--- src/rtl/cpu_pkg.sv ---
// Shared control-sequencer types: FSM state encoding, opcode constants, IR field positions.
// The optional MUL/DIV path is enabled by defining CTRL_MULDIV_EN.
package cpu_pkg;

    typedef enum logic [3:0] {
        ST_IDLE,
        ST_T0,
        ST_T1,
        ST_T2,
        ST_T3,
        ST_T4,
        ST_T5,
`ifdef CTRL_MULDIV_EN
        ST_T6,
`endif
        ST_HALT
    } state_t;

    localparam logic [4:0] OP_ADD  = 5'b00011;
    localparam logic [4:0] OP_SUB  = 5'b00100;
    localparam logic [4:0] OP_AND  = 5'b00101;
    localparam logic [4:0] OP_OR   = 5'b00110;
    localparam logic [4:0] OP_MUL  = 5'b01111;
    localparam logic [4:0] OP_DIV  = 5'b10000;
    localparam logic [4:0] OP_NOP  = 5'b11010;
    localparam logic [4:0] OP_HALT = 5'b11011;

    localparam int IR_OP_MSB = 31;
    localparam int IR_OP_LSB = 27;
    localparam int IR_RA_MSB = 26;
    localparam int IR_RA_LSB = 23;
    localparam int IR_RB_MSB = 22;
    localparam int IR_RB_LSB = 19;
    localparam int IR_RC_MSB = 18;
    localparam int IR_RC_LSB = 15;

    // Strobes that depend only on the state being entered (plus the stable IR class),
    // so they can be produced straight from flops.
    typedef struct packed {
        logic pc_out;
        logic mar_in;
        logic inc_pc;
        logic read;
        logic mdr_in;
        logic mdr_out;
        logic ir_in;
        logic z_low_in;
        logic z_high_in;
        logic z_low_out;
        logic z_high_out;
        logic hi_in;
        logic lo_in;
        logic halted;
    } strobes_t;

    function automatic logic is_muldiv_op(input logic [4:0] op);
`ifdef CTRL_MULDIV_EN
        return (op == OP_MUL) || (op == OP_DIV);
`else
        return (op == 5'b11111) && (op == 5'b00000);
`endif
    endfunction

    function automatic logic is_alu_op(input logic [4:0] op);
        return (op == OP_ADD) || (op == OP_SUB) || (op == OP_AND) || (op == OP_OR)
            || is_muldiv_op(op);
    endfunction

endpackage

--- src/rtl/control_sequencer_if.sv ---
// Sequencer <-> datapath bundle: handshake inputs, control strobes and register selects.
interface control_sequencer_if;

    logic        run;
    logic [31:0] ir;
    logic        mem_ready;

    logic        PCout;
    logic        MARin;
    logic        IncPC;
    logic        Read;
    logic        MDRin;
    logic        MDRout;
    logic        IRin;
    logic        Yin;
    logic        ZLowIn;
    logic        ZHighIn;
    logic        Zlowout;
    logic        Zhighout;
    logic        HIin;
    logic        LOin;
    logic [4:0]  opcode;
    logic [15:0] reg_in;
    logic [15:0] reg_out;
    logic        halted;

    modport master (
        input  run, ir, mem_ready,
        output PCout, MARin, IncPC, Read, MDRin, MDRout, IRin, Yin, ZLowIn, ZHighIn,
               Zlowout, Zhighout, HIin, LOin, opcode, reg_in, reg_out, halted
    );

    modport slave (
        output run, ir, mem_ready,
        input  PCout, MARin, IncPC, Read, MDRin, MDRout, IRin, Yin, ZLowIn, ZHighIn,
               Zlowout, Zhighout, HIin, LOin, opcode, reg_in, reg_out, halted
    );

endinterface

--- src/rtl/reg_select_decoder.sv ---
// 4-bit register index plus enable to a 16-bit one-hot register strobe vector.
module reg_select_decoder (
    input  logic [3:0]  idx,
    input  logic        en,
    output logic [15:0] onehot
);

    for (genvar gi = 0; gi < 16; gi++) begin : g_sel
        assign onehot[gi] = en && (idx == 4'(gi));
    end

endmodule

--- src/rtl/control_sequencer.sv ---
// Hardwired fetch/decode/execute control FSM for a register-file/ALU datapath.
// Define CTRL_MULDIV_EN to add MUL/DIV with the extra HI/LO write-back state T6.
module control_sequencer
    import cpu_pkg::*;
(
    input  logic                clock,
    input  logic                clear,
    control_sequencer_if.master bus
);

    state_t      state_q, state_d;
    strobes_t    strb_q, strb_d;
    logic [4:0]  op;
    logic        alu;
    logic        muldiv;
    logic        yin;
    logic        out_en;
    logic        in_en;
    logic [3:0]  out_idx;
    logic        unused_ir_bits;

    assign op             = bus.ir[IR_OP_MSB:IR_OP_LSB];
    assign alu            = is_alu_op(op);
    assign muldiv         = is_muldiv_op(op);
    assign unused_ir_bits = ^bus.ir[14:0];

    always_comb begin
        state_d = state_q;
        case (state_q)
            ST_IDLE: if (bus.run) state_d = ST_T0;
            ST_T0:   state_d = ST_T1;
            ST_T1:   if (bus.mem_ready) state_d = ST_T2;
            ST_T2:   state_d = ST_T3;
            ST_T3: begin
                if (op == OP_HALT)  state_d = ST_HALT;
                else if (alu)       state_d = ST_T4;
                else                state_d = ST_T0;
            end
            ST_T4:   state_d = ST_T5;
`ifdef CTRL_MULDIV_EN
            ST_T5:   state_d = muldiv ? ST_T6 : ST_T0;
            ST_T6:   state_d = ST_T0;
`else
            ST_T5:   state_d = ST_T0;
`endif
            ST_HALT: state_d = ST_HALT;
            default: state_d = ST_IDLE;
        endcase
    end

    // IR is already stable on the T3->T4 and T4->T5 edges, so the MUL/DIV
    // qualification of the Z/HI/LO strobes can be registered with the state.
    always_comb begin
        strb_d = '0;
        case (state_d)
            ST_T0: begin
                strb_d.pc_out = 1'b1;
                strb_d.mar_in = 1'b1;
                strb_d.inc_pc = 1'b1;
            end
            ST_T1: begin
                strb_d.read   = 1'b1;
                strb_d.mdr_in = 1'b1;
            end
            ST_T2: begin
                strb_d.mdr_out = 1'b1;
                strb_d.ir_in   = 1'b1;
            end
            ST_T4: begin
                strb_d.z_low_in  = 1'b1;
                strb_d.z_high_in = muldiv;
            end
            ST_T5: begin
                strb_d.z_low_out = 1'b1;
                strb_d.lo_in     = muldiv;
            end
`ifdef CTRL_MULDIV_EN
            ST_T6: begin
                strb_d.z_high_out = 1'b1;
                strb_d.hi_in      = 1'b1;
            end
`endif
            ST_HALT: strb_d.halted = 1'b1;
            default: strb_d = '0;
        endcase
    end

    always_ff @(posedge clock) begin
        if (clear) begin
            state_q <= ST_IDLE;
            strb_q  <= '0;
        end else begin
            state_q <= state_d;
            strb_q  <= strb_d;
        end
    end

    // IR only becomes valid on the edge entering T3, so T3 decode must stay combinational.
    assign yin     = (state_q == ST_T3) && alu;
    assign out_en  = yin || (state_q == ST_T4);
    assign out_idx = (state_q == ST_T4) ? bus.ir[IR_RC_MSB:IR_RC_LSB] : bus.ir[IR_RB_MSB:IR_RB_LSB];
    assign in_en   = (state_q == ST_T5) && !muldiv;

    reg_select_decoder u_out_dec (
        .idx    (out_idx),
        .en     (out_en),
        .onehot (bus.reg_out)
    );

    reg_select_decoder u_in_dec (
        .idx    (bus.ir[IR_RA_MSB:IR_RA_LSB]),
        .en     (in_en),
        .onehot (bus.reg_in)
    );

    assign bus.opcode   = (state_q == ST_T4) ? op : 5'b00000;
    assign bus.Yin      = yin;
    assign bus.PCout    = strb_q.pc_out;
    assign bus.MARin    = strb_q.mar_in;
    assign bus.IncPC    = strb_q.inc_pc;
    assign bus.Read     = strb_q.read;
    assign bus.MDRin    = strb_q.mdr_in;
    assign bus.MDRout   = strb_q.mdr_out;
    assign bus.IRin     = strb_q.ir_in;
    assign bus.ZLowIn   = strb_q.z_low_in;
    assign bus.ZHighIn  = strb_q.z_high_in;
    assign bus.Zlowout  = strb_q.z_low_out;
    assign bus.Zhighout = strb_q.z_high_out;
    assign bus.HIin     = strb_q.hi_in;
    assign bus.LOin     = strb_q.lo_in;
    assign bus.halted   = strb_q.halted;

endmodule

--- src/flat_wrapper.sv ---
// flat-port wrapper written by rule: the top's interface ports become plain ports
module control_sequencer_flat import cpu_pkg::*;
  (clock, clear, bus_run, bus_ir, bus_mem_ready, bus_PCout, bus_MARin, bus_IncPC, bus_Read, bus_MDRin, bus_MDRout, bus_IRin, bus_Yin, bus_ZLowIn, bus_ZHighIn, bus_Zlowout, bus_Zhighout, bus_HIin, bus_LOin, bus_opcode, bus_reg_in, bus_reg_out, bus_halted);
  control_sequencer_if bus_i ();
  input  logic clock;
  input  logic clear;
  input wire logic [$bits(bus_i.run)-1:0] bus_run;
  input wire logic [$bits(bus_i.ir)-1:0] bus_ir;
  input wire logic [$bits(bus_i.mem_ready)-1:0] bus_mem_ready;
  output wire logic [$bits(bus_i.PCout)-1:0] bus_PCout;
  output wire logic [$bits(bus_i.MARin)-1:0] bus_MARin;
  output wire logic [$bits(bus_i.IncPC)-1:0] bus_IncPC;
  output wire logic [$bits(bus_i.Read)-1:0] bus_Read;
  output wire logic [$bits(bus_i.MDRin)-1:0] bus_MDRin;
  output wire logic [$bits(bus_i.MDRout)-1:0] bus_MDRout;
  output wire logic [$bits(bus_i.IRin)-1:0] bus_IRin;
  output wire logic [$bits(bus_i.Yin)-1:0] bus_Yin;
  output wire logic [$bits(bus_i.ZLowIn)-1:0] bus_ZLowIn;
  output wire logic [$bits(bus_i.ZHighIn)-1:0] bus_ZHighIn;
  output wire logic [$bits(bus_i.Zlowout)-1:0] bus_Zlowout;
  output wire logic [$bits(bus_i.Zhighout)-1:0] bus_Zhighout;
  output wire logic [$bits(bus_i.HIin)-1:0] bus_HIin;
  output wire logic [$bits(bus_i.LOin)-1:0] bus_LOin;
  output wire logic [$bits(bus_i.opcode)-1:0] bus_opcode;
  output wire logic [$bits(bus_i.reg_in)-1:0] bus_reg_in;
  output wire logic [$bits(bus_i.reg_out)-1:0] bus_reg_out;
  output wire logic [$bits(bus_i.halted)-1:0] bus_halted;
  assign bus_i.run = bus_run;
  assign bus_i.ir = bus_ir;
  assign bus_i.mem_ready = bus_mem_ready;
  assign bus_PCout = bus_i.PCout;
  assign bus_MARin = bus_i.MARin;
  assign bus_IncPC = bus_i.IncPC;
  assign bus_Read = bus_i.Read;
  assign bus_MDRin = bus_i.MDRin;
  assign bus_MDRout = bus_i.MDRout;
  assign bus_IRin = bus_i.IRin;
  assign bus_Yin = bus_i.Yin;
  assign bus_ZLowIn = bus_i.ZLowIn;
  assign bus_ZHighIn = bus_i.ZHighIn;
  assign bus_Zlowout = bus_i.Zlowout;
  assign bus_Zhighout = bus_i.Zhighout;
  assign bus_HIin = bus_i.HIin;
  assign bus_LOin = bus_i.LOin;
  assign bus_opcode = bus_i.opcode;
  assign bus_reg_in = bus_i.reg_in;
  assign bus_reg_out = bus_i.reg_out;
  assign bus_halted = bus_i.halted;
  control_sequencer u_core (.clock(clock), .clear(clear), .bus(bus_i));
endmodule
--- config.mk ---
export PLATFORM = ihp-sg13g2
export DESIGN_NAME = control_sequencer_flat
export DESIGN_NICKNAME = d
export VERILOG_FILES = /design/src/rtl/cpu_pkg.sv /design/src/rtl/control_sequencer_if.sv /design/src/rtl/reg_select_decoder.sv /design/src/rtl/control_sequencer.sv /design/src/flat_wrapper.sv
export SDC_FILE = /design/constraint.sdc
export NUM_CORES = 1
export LEC_CHECK = 0
export BUFFER_PORTS_ARGS = -buffer_cell sg13g2_buf_2
export CAP_MARGIN = 15
export CORE_MARGIN = 35
export CORE_UTILIZATION = 41
export DETAILED_ROUTE_END_ITERATION = 8
export GPL_TIMING_DRIVEN = 0
export PLACE_DENSITY = 0.91
export SLEW_MARGIN = 10
export SYNTH_ARGS = -nofsm -noshare
export SYNTH_HDL_FRONTEND = slang
export SYNTH_SLANG_ARGS = --single-unit
export TNS_END_PERCENT = 50
--- constraint.sdc ---
create_clock -name clock -period 1.15 [get_ports clock]
set_input_delay 0.115 -clock clock [delete_from_list [all_inputs] [get_ports clock]]
set_output_delay 0.115 -clock clock [all_outputs]
set_load 0.02 [all_outputs]
==> impl_metrics.yaml, run 1 <==
worst_setup_path:
  slowest_stage: "dfrbpq_2"
  critical-path-max-stage-delay_ps: 210
  required_ps: 1180
  rr_worst_depth: 12
  cp.depth: 12
  critPathKind: "flop to flop"
  critPathMaxFanout: 4
  worst-path-buf-inv: 9
  path_delay_family: "buffers and inverters"
  crit_path_frequent_cell: "buf_1"
  worstPathArrival_ps: 1340
  worst_setup_path_end_kind: "flop"
  worst_setup_path_start_kind: "flop"
  timing.critical_path.cells: "buf_1 > nor2b_2 > buf_1 > buf_1 > buf_1 > buf_1 > buf_1 > buf_1 > buf_1 > buf_1 > a21oi_1 > nor2b_1"
power:
  p_total_mw: 0.812
  switching_share: 0.258
  power-per-cell-area_nw_per_um2: 278
  ir_drop_uv: 1980
  internal_power_mw: 0.602
  p_leak_nw: 85.6
  pwr-share-comb: 0.290
  seqPwrFrac: 0.558
  power_switching_mw: 0.210
  clockPowerShare: 0.152
grt:
  grt.total_usage: 0.0491
  grt_use_metal3: 0.0584
  grt_pass1_wl_um: 9410
  grt_pass1_vias: 1186
  grt_overflow_total: 0
  grt_start_max_net_pins: 9
  grt_util_metal4: 0.00151
  grt_busiest_layer: "Metal2"
  antenna_found_initial: 0
  use_metal2: 0.146
place:
  placed_area_sq_um: 2380
  port_buffers: 68
  gp_congestion: 0.550
  dp_hpwl_um: 5020
  dp_cells: 220
drt:
  drt-pass1-iter-count: 4
  totalWireLength_um: 7580
  routed_via_density: 5.60
  postRouteAntennaNets: 0
  vias: 1354
  post_drt_wl_per_cell_um: 31.3
  drc_errors: 0
  first_iter_violations: 95
timing:
  min_period_ps: 1300
  fmax_mhz: 768
  finClkSkew_ps: 1.62
  period_share: 1.13
  tightest_slew_ps: 232
  hold_viol: 0
  relSlewSlack: 0.907
  setup_violations: 35
  rsz0062_at_grt: "true"
  finalMaxSlewViolations: 0
  layout_setup_ws_ps: -153
  drv_fanout: 0
synth:
  ys_ff_latch: 9
  yosys.cell_types.count: 31
  synthesis.area_sq_um: 1660
  synth-seq-area-share: 0.266
  yosys_warnings: 1
  avgSynthCellArea_sq_um: 12.0
  netlist_instances: 138
min_path:
  holdCritPathClass: "primary input to flop"
  min_path_cells: 2
final_layout:
  num-nets-final: 279
  fin_util: 0.763
  finalNonFillerCells: 242
  multi_input_area_sq_um: 1180
  regArea_sq_um: 446
  synthToLayoutAreaGrowth_pct: 76.3
  nFillCells: 166
  stdcell_area_sq_um: 2920
  n_antenna_cell: 0
  drive_gt1_frac: 0.533
floorplanning:
  io-pin-count: 88
  rows: 16
  fp.dieW_um: 134
  die_y_um: 134
  coreArea_sq_um: 3830
  start_util: 0.433
  tap_cells: 0
  die_area_sq_um: 17800
clock_tree:
  cts_buffer_depth: 2
  cts-root-buf: "buf_2"
  h-tree-depth: 1
  cts_tree: "done"
  hold_buffers: 0
  clk_latency_ps: 160
  cts_made_buffers: 3
  clk_pin_slew_worst_paths_ps: 50
  clock_sinks: 9
run:
  drv_cap: 0
outcome:
  violations: "setup timing"
  outcome: "finished with violations"
[state kept, by name (all words and copies together) (netlist names)]
| register | flops |
|---|---|
| u_core.state_q | 3 |
| u_core.bus.IRin | 1 |
| u_core.bus.IncPC | 1 |
| u_core.bus.MDRin | 1 |
| u_core.bus.ZLowIn | 1 |
| u_core.bus.Zlowout | 1 |
| u_core.bus.halted | 1 |
[cell usage after synthesis]
cell,n,share of area
a21oi_1,6,0.033
a22oi_1,3,0.020
and2_1,8,0.044
and3_1,1,0.0077
and4_1,1,0.0088
buf_1,8,0.035
buf_16,1,0.027
buf_2,3,0.016
buf_4,1,0.0088
buf_8,1,0.014
dfrbpq_1,9,0.27
inv_1,6,0.020
mux2_1,2,0.022
mux2_2,3,0.036
nand2_1,10,0.044
nand2b_1,9,0.049
nand3_1,1,0.0055
nand3b_1,2,0.015
nand4_1,2,0.013
nor2_1,36,0.16
nor2_2,1,0.0066
nor2b_1,6,0.033
nor2b_2,1,0.0077
nor3_1,3,0.016
nor4_1,6,0.039
nor4_2,1,0.013
or2_1,3,0.016
or3_1,1,0.0077
tiehi,1,0.0044
tielo,1,0.0044
xnor2_1,1,0.0088
[power groups by stage]
stage	clock, mW	sequential, mW	combinational (mW)
2_1_floorplan	0	0.462	0.125
3_3_place_gp	0	0.457	0.194
3_5_place_dp	0	0.457	0.200
4_1_cts	0.122	0.453	0.225
5_1_grt	0.138	0.454	0.251
6_report	0.123	0.454	0.236
[per-stage QoR]
stage	hold WS [ps]	setup WS, ps	setup TNS, ps
global placement	290	76.0	0
CTS	120	-102	-2040
detailed placement	289	-99.1	-1620
finish	121	-153	-2630
global route	111	-214	-4770
floorplan	168	137	0
[worst reg2reg max path, delay by kind of cell, from the launching register on]
family / cells / stage delay, ps
simple gates: 2 / 180
compound gates: 1 / 70
buf+inv: 9 / 730
flops: 1 / 210
[routing by layer]
metal	wire length, um	vias to the layer above
Metal2	4540	633
Metal3	2640	80
Metal1	-	641
Metal4	399	0
Metal5	0	-
[logic make-up after synthesis]
family	synth area share
multiplexers	0.0580
XOR/XNOR	0.00875
flip-flops	0.266
buffers and inverters	0.121
AO/OA/AOI/OAI	0.0525
other	0.00875
AND/OR/NAND/NOR	0.485
[worst paths after layout]
check | from | end | slack, ps
max | u_core.state_q[1] | u_core.bus.MDRin | -150
min | bus_mem_ready | u_core.bus.IRin | 120
max reg2reg | u_core.state_q[1] | u_core.bus.MDRin | -150
min reg2reg | u_core.state_q[0] | u_core.bus.halted | 350
[cell type report]
type	count	share of cell area
tie	13	0.0323
buffer	11	0.0391
timing repair buffer	92	0.350
inverter	6	0.0118
clock inverter	1	0.00186
clock buffer	3	0.00931
sequential	9	0.153
multi-input combinational	107	0.403
[repair_timing]
action | 4_1_cts | 5_1_grt
endpoints found under the hold margin | 0 | 0
setup buffers | 16 | 6
setup endpoints to repair | 38 | 42
pin swaps | 16 | 13
resized for setup | 36 | 33
[cells in the final DEF, fill, tap and decap left out]
master    count
nand3b_1      2
mux2_2        5
nor2_2       19
dfrbpq_1      6
xnor2_1       1
tielo         4
nand2_2       4
or2_1         3
and2_1        8
a22oi_1       3
nand2_1       6
and4_1        1
a21oi_1       6
nand2b_2      5
nor2_1       18
buf_8        16
nand3_1       1
buf_1        22
nor4_2        7
and3_1        1
nor2b_1       6
nor2b_2       1
buf_2        66
dfrbpq_2      3
tiehi         9
or3_1         1
buf_4         2
inv_1         6
inv_2         1
nor3_1        3
nand2b_1      4
nand4_1       2
No activity file was read; power rests on OpenSTA's default activity.
==> run 2: changes to the inputs <==
--- a/config.mk
+++ b/config.mk
@@ -7,11 +7,13 @@
 export LEC_CHECK = 0
 export BUFFER_PORTS_ARGS = -buffer_cell sg13g2_buf_2
 export CAP_MARGIN = 15
+export CELL_PAD_IN_SITES_DETAIL_PLACEMENT = 0
+export CELL_PAD_IN_SITES_GLOBAL_PLACEMENT = 1
 export CORE_MARGIN = 35
-export CORE_UTILIZATION = 41
+export CORE_UTILIZATION = 27
 export DETAILED_ROUTE_END_ITERATION = 8
 export GPL_TIMING_DRIVEN = 0
-export PLACE_DENSITY = 0.91
+export PLACE_DENSITY = 0.89
 export SLEW_MARGIN = 10
 export SYNTH_ARGS = -nofsm -noshare
 export SYNTH_HDL_FRONTEND = slang
==> run 2 against run 1 <==
Net effect: wire length decreased by 15%; the run still ends with setup timing unresolved; sequential share of layout area increased by 1.1 points; utilization decreased by 28 points; clock skew increased by 3.3 ps; critical path type is now flop to output pin; worst hold slack improved by 4.3 ps; highest routed layer unchanged; largest cell class unchanged; maximum frequency increased by 2.4%; design area decreased by 6.6%; via count decreased by 17%.
==> impl_metrics.yaml, run 2 (synthesis gave the netlist of run 1 again) <==
drt:
  first_iter_violations: 27
  post_drt_wl_per_cell_um: 27.2
  vias: 1121
  routed_via_density: 4.75
  wl_metal4_um: 21
  routed.top_layer: "Metal4"
  totalWireLength_um: 6430
  drt-pass1-iter-count: 4
  wl_metal2_um: 4310
  drc_errors: 0
  wl_metal3_um: 2090
  postRouteAntennaNets: 0
final_layout:
  fin_util: 0.486
  num-nets-final: 273
  nFillCells: 363
  drive_gt1_frac: 0.483
  mostFrequentLayoutCells: "buf_2, nor2_1, buf_1, nor2_2, tiehi"
  synthToLayoutAreaGrowth_pct: 64.7
  final_common_cell: "buf_2"
  n_antenna_cell: 0
  largest_register: "u_core.state_q"
  largest_register_ffs: 3
  stdcell_area_sq_um: 2730
  regArea_sq_um: 446
  multi_input_area_sq_um: 1120
worst_setup_path:
  worstPathArrival_ps: 1160
  critPathKind: "flop to output pin"
  critPathMaxFanout: 8
  worst_setup_path_start_kind: "flop"
  required_ps: 1030
  worst_setup_path_end_kind: "output pin"
  rr_worst_depth: 6
min_path:
  holdCritPathClass: "primary input to flop"
  min_path_cells: 2
clock_tree:
  cts-root-buf: "buf_4"
  clk_latency_ps: 160
  h-tree-depth: 1
  clock_sinks: 9
  cts_made_buffers: 3
  cts_tree: "done"
  clk_pin_slew_worst_paths_ps: 30
  cts_buffer_depth: 2
grt:
  grt.total_usage: 0.0364
  grt_pass1_wl_um: 8470
  grt_start_max_net_pins: 9
  antenna_found_initial: 0
  grt_pass1_vias: 1081
  grt_overflow_total: 0
floorplanning:
  fp.dieW_um: 148
  die_area_sq_um: 22000
  die_y_um: 148
  rows: 19
  tap_cells: 0
  io-pin-count: 88
  start_util: 0.295
  coreArea_sq_um: 5620
timing:
  setup_violations: 22
  relSlewSlack: 0.920
  period_share: 1.11
  whs_ps: 125
  tightest_slew_ps: 200
  finClkSkew_ps: 4.89
  layout_setup_ws_ps: -122
  hold_viol: 0
  rsz0062_at_grt: "true"
  fmax_mhz: 786
  drv_fanout: 0
  finalMaxSlewViolations: 0
  min_period_ps: 1270
place:
  placed_area_sq_um: 2380
  gp_congestion: 0.544
  dp_hpwl_um: 5340
  place_ws_ps: -147
  port_buffers: 68
power:
  p_leak_nw: 196
  p_total_mw: 0.829
  power-per-cell-area_nw_per_um2: 304
  ir_drop_uv: 2070
run:
  drv_cap: 0
outcome:
  outcome: "finished with violations"
  violations: "setup timing"
==> run 2: what timing repair did <==
action                                  in CTS  in global routing
setup buffers                               11                  4
endpoints found under the setup margin      38                 38
endpoints found under the hold margin        0                  0
gates cloned                                 0                  0
resized for setup                           12                 33
hold buffers                                 0                  0
pin swaps                                    5                 11
==> run 2: worst max-delay path: stages, from the launching register on <==
cell      delay (ps)
dfrbpq_2         200
buf_8             70
nand3b_1          80
buf_4            110
mux2_2           190
buf_1            100
nand2_2           70
nor2_2            60
buf_2            110
==> run 2: worst paths after layout <==
kind,start,end,slack [ps]
setup / recovery,u_core.state_q[0],bus_reg_out[5],-120
hold / removal,bus_mem_ready,u_core.bus.IRin,130
hold reg to reg,u_core.state_q[0],u_core.bus.halted,400
setup reg to reg,u_core.state_q[2],u_core.bus.IncPC,160
==> run 2: cell type report <==
class | instances | area share
buffer | 12 | 0.0405
clock buffer | 3 | 0.0159
clock inverter | 1 | 0.00199
inverter | 6 | 0.0126
multi-input combinational | 107 | 0.409
sequential | 9 | 0.163
tie | 13 | 0.0346
timing repair buffer | 85 | 0.322
==> run 2: where the power goes <==
| part | switching (mW) | internal [mW] |
|---|---|---|
| Clock | 0.0664 | 0.0980 |
| Combinational | 0.112 | 0.0961 |
| Sequential | 0.00774 | 0.448 |
==> run 2: metrics by stage <==
| step | std cells | setup TNS (ps) |
|---|---|---|
| global route | 236 | -3340 |
| CTS | 233 | -1640 |
| global placement | 217 | 0 |
| finish | 236 | -1280 |
| detailed placement | 220 | -2570 |
| floorplan | 149 | 0 |
==> run 2: layer usage <==
layer,global-route usage,vias up
Metal1,-,631
Metal2,0.102,484
Metal3,0.0491,6
Metal4,0,0
Metal5,0,-
==> run 3: changes to the inputs <==
--- a/config.mk
+++ b/config.mk
@@ -13,9 +13,10 @@
 export CORE_UTILIZATION = 27
 export DETAILED_ROUTE_END_ITERATION = 8
 export GPL_TIMING_DRIVEN = 0
-export PLACE_DENSITY = 0.89
+export PLACE_DENSITY = 0.85
 export SLEW_MARGIN = 10
 export SYNTH_ARGS = -nofsm -noshare
 export SYNTH_HDL_FRONTEND = slang
+export SYNTH_HIERARCHICAL = 1
 export SYNTH_SLANG_ARGS = --single-unit
 export TNS_END_PERCENT = 50
==> run 3 against run 2 <==
Net effect: design area is 6.5% higher; largest cell class is now buffers; the run still ends with setup timing unresolved; non-clock buffer count increased by 17; sequential share of layout area is 1.0 points lower; synthesized cell count down 7.2%; clock power about the same; worst hold slack lost 40 ps; largest power group unchanged; utilization grew 4.5 points; first-iteration DRC count rose to 2.9 times the previous value; clock skew decreased by 3.3 ps; maximum frequency shrank 8.1%.
==> impl_metrics.yaml, run 3 <==
outcome:
  outcome: "finished with violations"
  violations: "setup timing"
timing:
  whs_ps: 84.9
  finalMaxSlewViolations: 0
  relSlewSlack: 0.904
  fmax_mhz: 723
  layout_setup_ws_ps: -234
  hold_viol: 0
  drv_fanout: 0
  min_period_ps: 1380
  setup_tns_ps: -5710
  setup_violations: 32
  period_share: 1.20
  rsz0062_at_grt: "true"
  finClkSkew_ps: 1.61
  tightest_slew_ps: 241
synth:
  yosysMostFrequentCell: "nor2_1"
  yosys_warnings: 6
  yosys-top-cells-count: "nor2_1, nor3_1, dfrbpq_1, nand2_1, buf_1"
  synth-seq-area-share: 0.277
  synth_top_area_frac: 0.277
  netlist_instances: 128
  synthesis.area_sq_um: 1590
  ys_ff_latch: 9
  synth_top_area_cell: "dfrbpq_1"
  yosys.cell_types.count: 29
  yosys-top-cells-area: "dfrbpq_1, nor2_1, nor3_1, mux2_1, nand2_1"
  avgSynthCellArea_sq_um: 12.4
  synth-main-ff-cell: "dfrbpq_1"
final_layout:
  final_common_cell: "buf_2"
  synthToLayoutAreaGrowth_pct: 83.0
  mostFrequentLayoutCells: "buf_2, buf_1, nor2_1"
  stdcell_area_sq_um: 2910
  num-nets-final: 282
  regArea_sq_um: 446
  multi_input_area_sq_um: 1120
  drive_gt1_frac: 0.518
  largest_register_ffs: 3
  nFillCells: 344
  n_antenna_cell: 0
  largest_register: "u_core/state_q"
place:
  gp_congestion: 0.536
  placed_area_sq_um: 2310
  port_buffers: 67
  dp_hpwl_um: 5190
  place_ws_ps: -346
drt:
  first_iter_violations: 77
  postRouteAntennaNets: 0
  post_drt_wl_per_cell_um: 27.5
  routed_via_density: 4.89
  totalWireLength_um: 6730
  vias: 1199
  drc_errors: 0
  drt-pass1-iter-count: 4
worst_setup_path:
  critPathMaxFanout: 5
  cp.depth: 8
  rr_worst_depth: 8
  r2r_start: "u_core/state_q[1]"
  r2r_slack_ps: 200
  critPathKind: "flop to output pin"
  crit_path_frequent_cell: "buf_2"
  slowest_stage: "dfrbpq_2"
  regToRegEndpoint: "u_core/bus.Read"
  path_delay_family: "simple AND/OR/NAND/NOR gates"
  worst-path-buf-inv: 3
  worst_setup_path_start_kind: "flop"
  worst_setup_path_end_kind: "output pin"
  worstPathArrival_ps: 1270
  timing.critical_path.cells: "nor2b_2 > nand2_2 > buf_2 > mux2_2 > nand3b_1 > buf_4 > nor3_2 > buf_2"
  critical-path-max-stage-delay_ps: 210
  required_ps: 1030
grt:
  grt.total_usage: 0.0385
  grt_util_metal4: 0
  grt_pass1_vias: 1175
  grt_busiest_layer: "Metal2"
  antenna_found_initial: 0
  grt_pass1_wl_um: 8960
  grt_overflow_total: 0
  use_metal2: 0.106
  grt_start_max_net_pins: 9
  grt_use_metal3: 0.0535
floorplanning:
  fp.dieW_um: 147
  io-pin-count: 88
  coreArea_sq_um: 5480
  start_util: 0.290
  rows: 19
  tap_cells: 0
  die_area_sq_um: 21500
  die_y_um: 147
clock_tree:
  clk_pin_slew_worst_paths_ps: 40
  cts_tree: "done"
  clk_latency_ps: 160
  hold_buffers: 0
  cts-root-buf: "buf_4"
  cts_made_buffers: 3
  clock_sinks: 9
  cts_buffer_depth: 2
  h-tree-depth: 1
power:
  p_leak_nw: 181
  power-per-cell-area_nw_per_um2: 289
  ir_drop_uv: 1410
  p_total_mw: 0.841
min_path:
  min-delay-start: "clear"
  holdCritPathClass: "primary input to flop"
  worstHoldEndpoint: "u_core/state_q[1]"
  min_path_cells: 2
run:
  drv_cap: 0
## run 3: changes by cell type after synthesis, moves of 3 or more
cell	change
nand3_1	+3
nor4_1	-3
nor3_1	+8
nand3b_1	+3
o21ai_1	+4
nor2_1	-11
nor3_2	+4
and2_1	-3
mux2_2	-3
inv_1	-5
## run 3: how the worst max path moves through the flow
stage                      startpoint              to
floorplan           u_core/state_q[0]  bus_reg_out[0]
finish              u_core/state_q[2]  bus_reg_out[2]
global placement    u_core/state_q[0]  bus_reg_out[2]
detailed placement  u_core/state_q[0]  bus_reg_out[2]
CTS                 u_core/state_q[1]  bus_reg_out[8]
global route        u_core/state_q[1]   bus_reg_in[1]
## run 3: logic make-up after synthesis
family / Yosys count / share of synthesized area
buffers and inverters: 15 / 0.0845
AOI/OAI and AO/OA: 13 / 0.0799
DFF: 9 / 0.277
and+or+nand+nor: 84 / 0.494
xor gates and xnor gates: 1 / 0.00913
muxes: 4 / 0.0457
other: 2 / 0.00913
## run 3: routing by layer
metal	wire [um]	up-vias
Metal5	0	-
Metal4	106	0
Metal3	2470	25
Metal2	4150	519
Metal1	-	655
## run 3: layout make-up
type,instances,share of cell area
multi-input cells,102,0.385
repair buffers,102,0.361
flip-flops and latches,9,0.153
plain buffers,12,0.0443
tie cells,13,0.0324
clock buffers,3,0.0150
inverters,3,0.00686
clock inverters,1,0.00187
## run 3: timing repair
| action | 4_1_cts | 5_1_grt |
|---|---|---|
| setup buffers | 22 | 10 |
| pin swaps | 12 | 9 |
| endpoints found under the setup margin | 33 | 36 |
| gates resized for setup | 20 | 29 |
## run 3: report_power, final
| part | total (mW) | internal [mW] | switching (mW) |
|---|---|---|---|
| logic | 0.226 | 0.112 | 0.115 |
| registers | 0.449 | 0.443 | 0.00565 |
| clock network | 0.166 | 0.0981 | 0.0675 |
## run 3: worst register-to-register path, stage by stage (launching register included)
cell	delay [ps]
dfrbpq_2	200
buf_8	80
buf_1	80
buf_2	80
nor2b_2	100
buf_1	70
nor2b_1	90
a21oi_1	40
nor3_1	80
## run 3: metrics by stage
step | instances | utilization
2_1_floorplan | 139 | -
3_3_place_gp | 206 | 0.417
3_5_place_dp | 210 | 0.422
4_1_cts | 236 | 0.486
5_1_grt | 245 | 0.531
6_report | 245 | 0.531
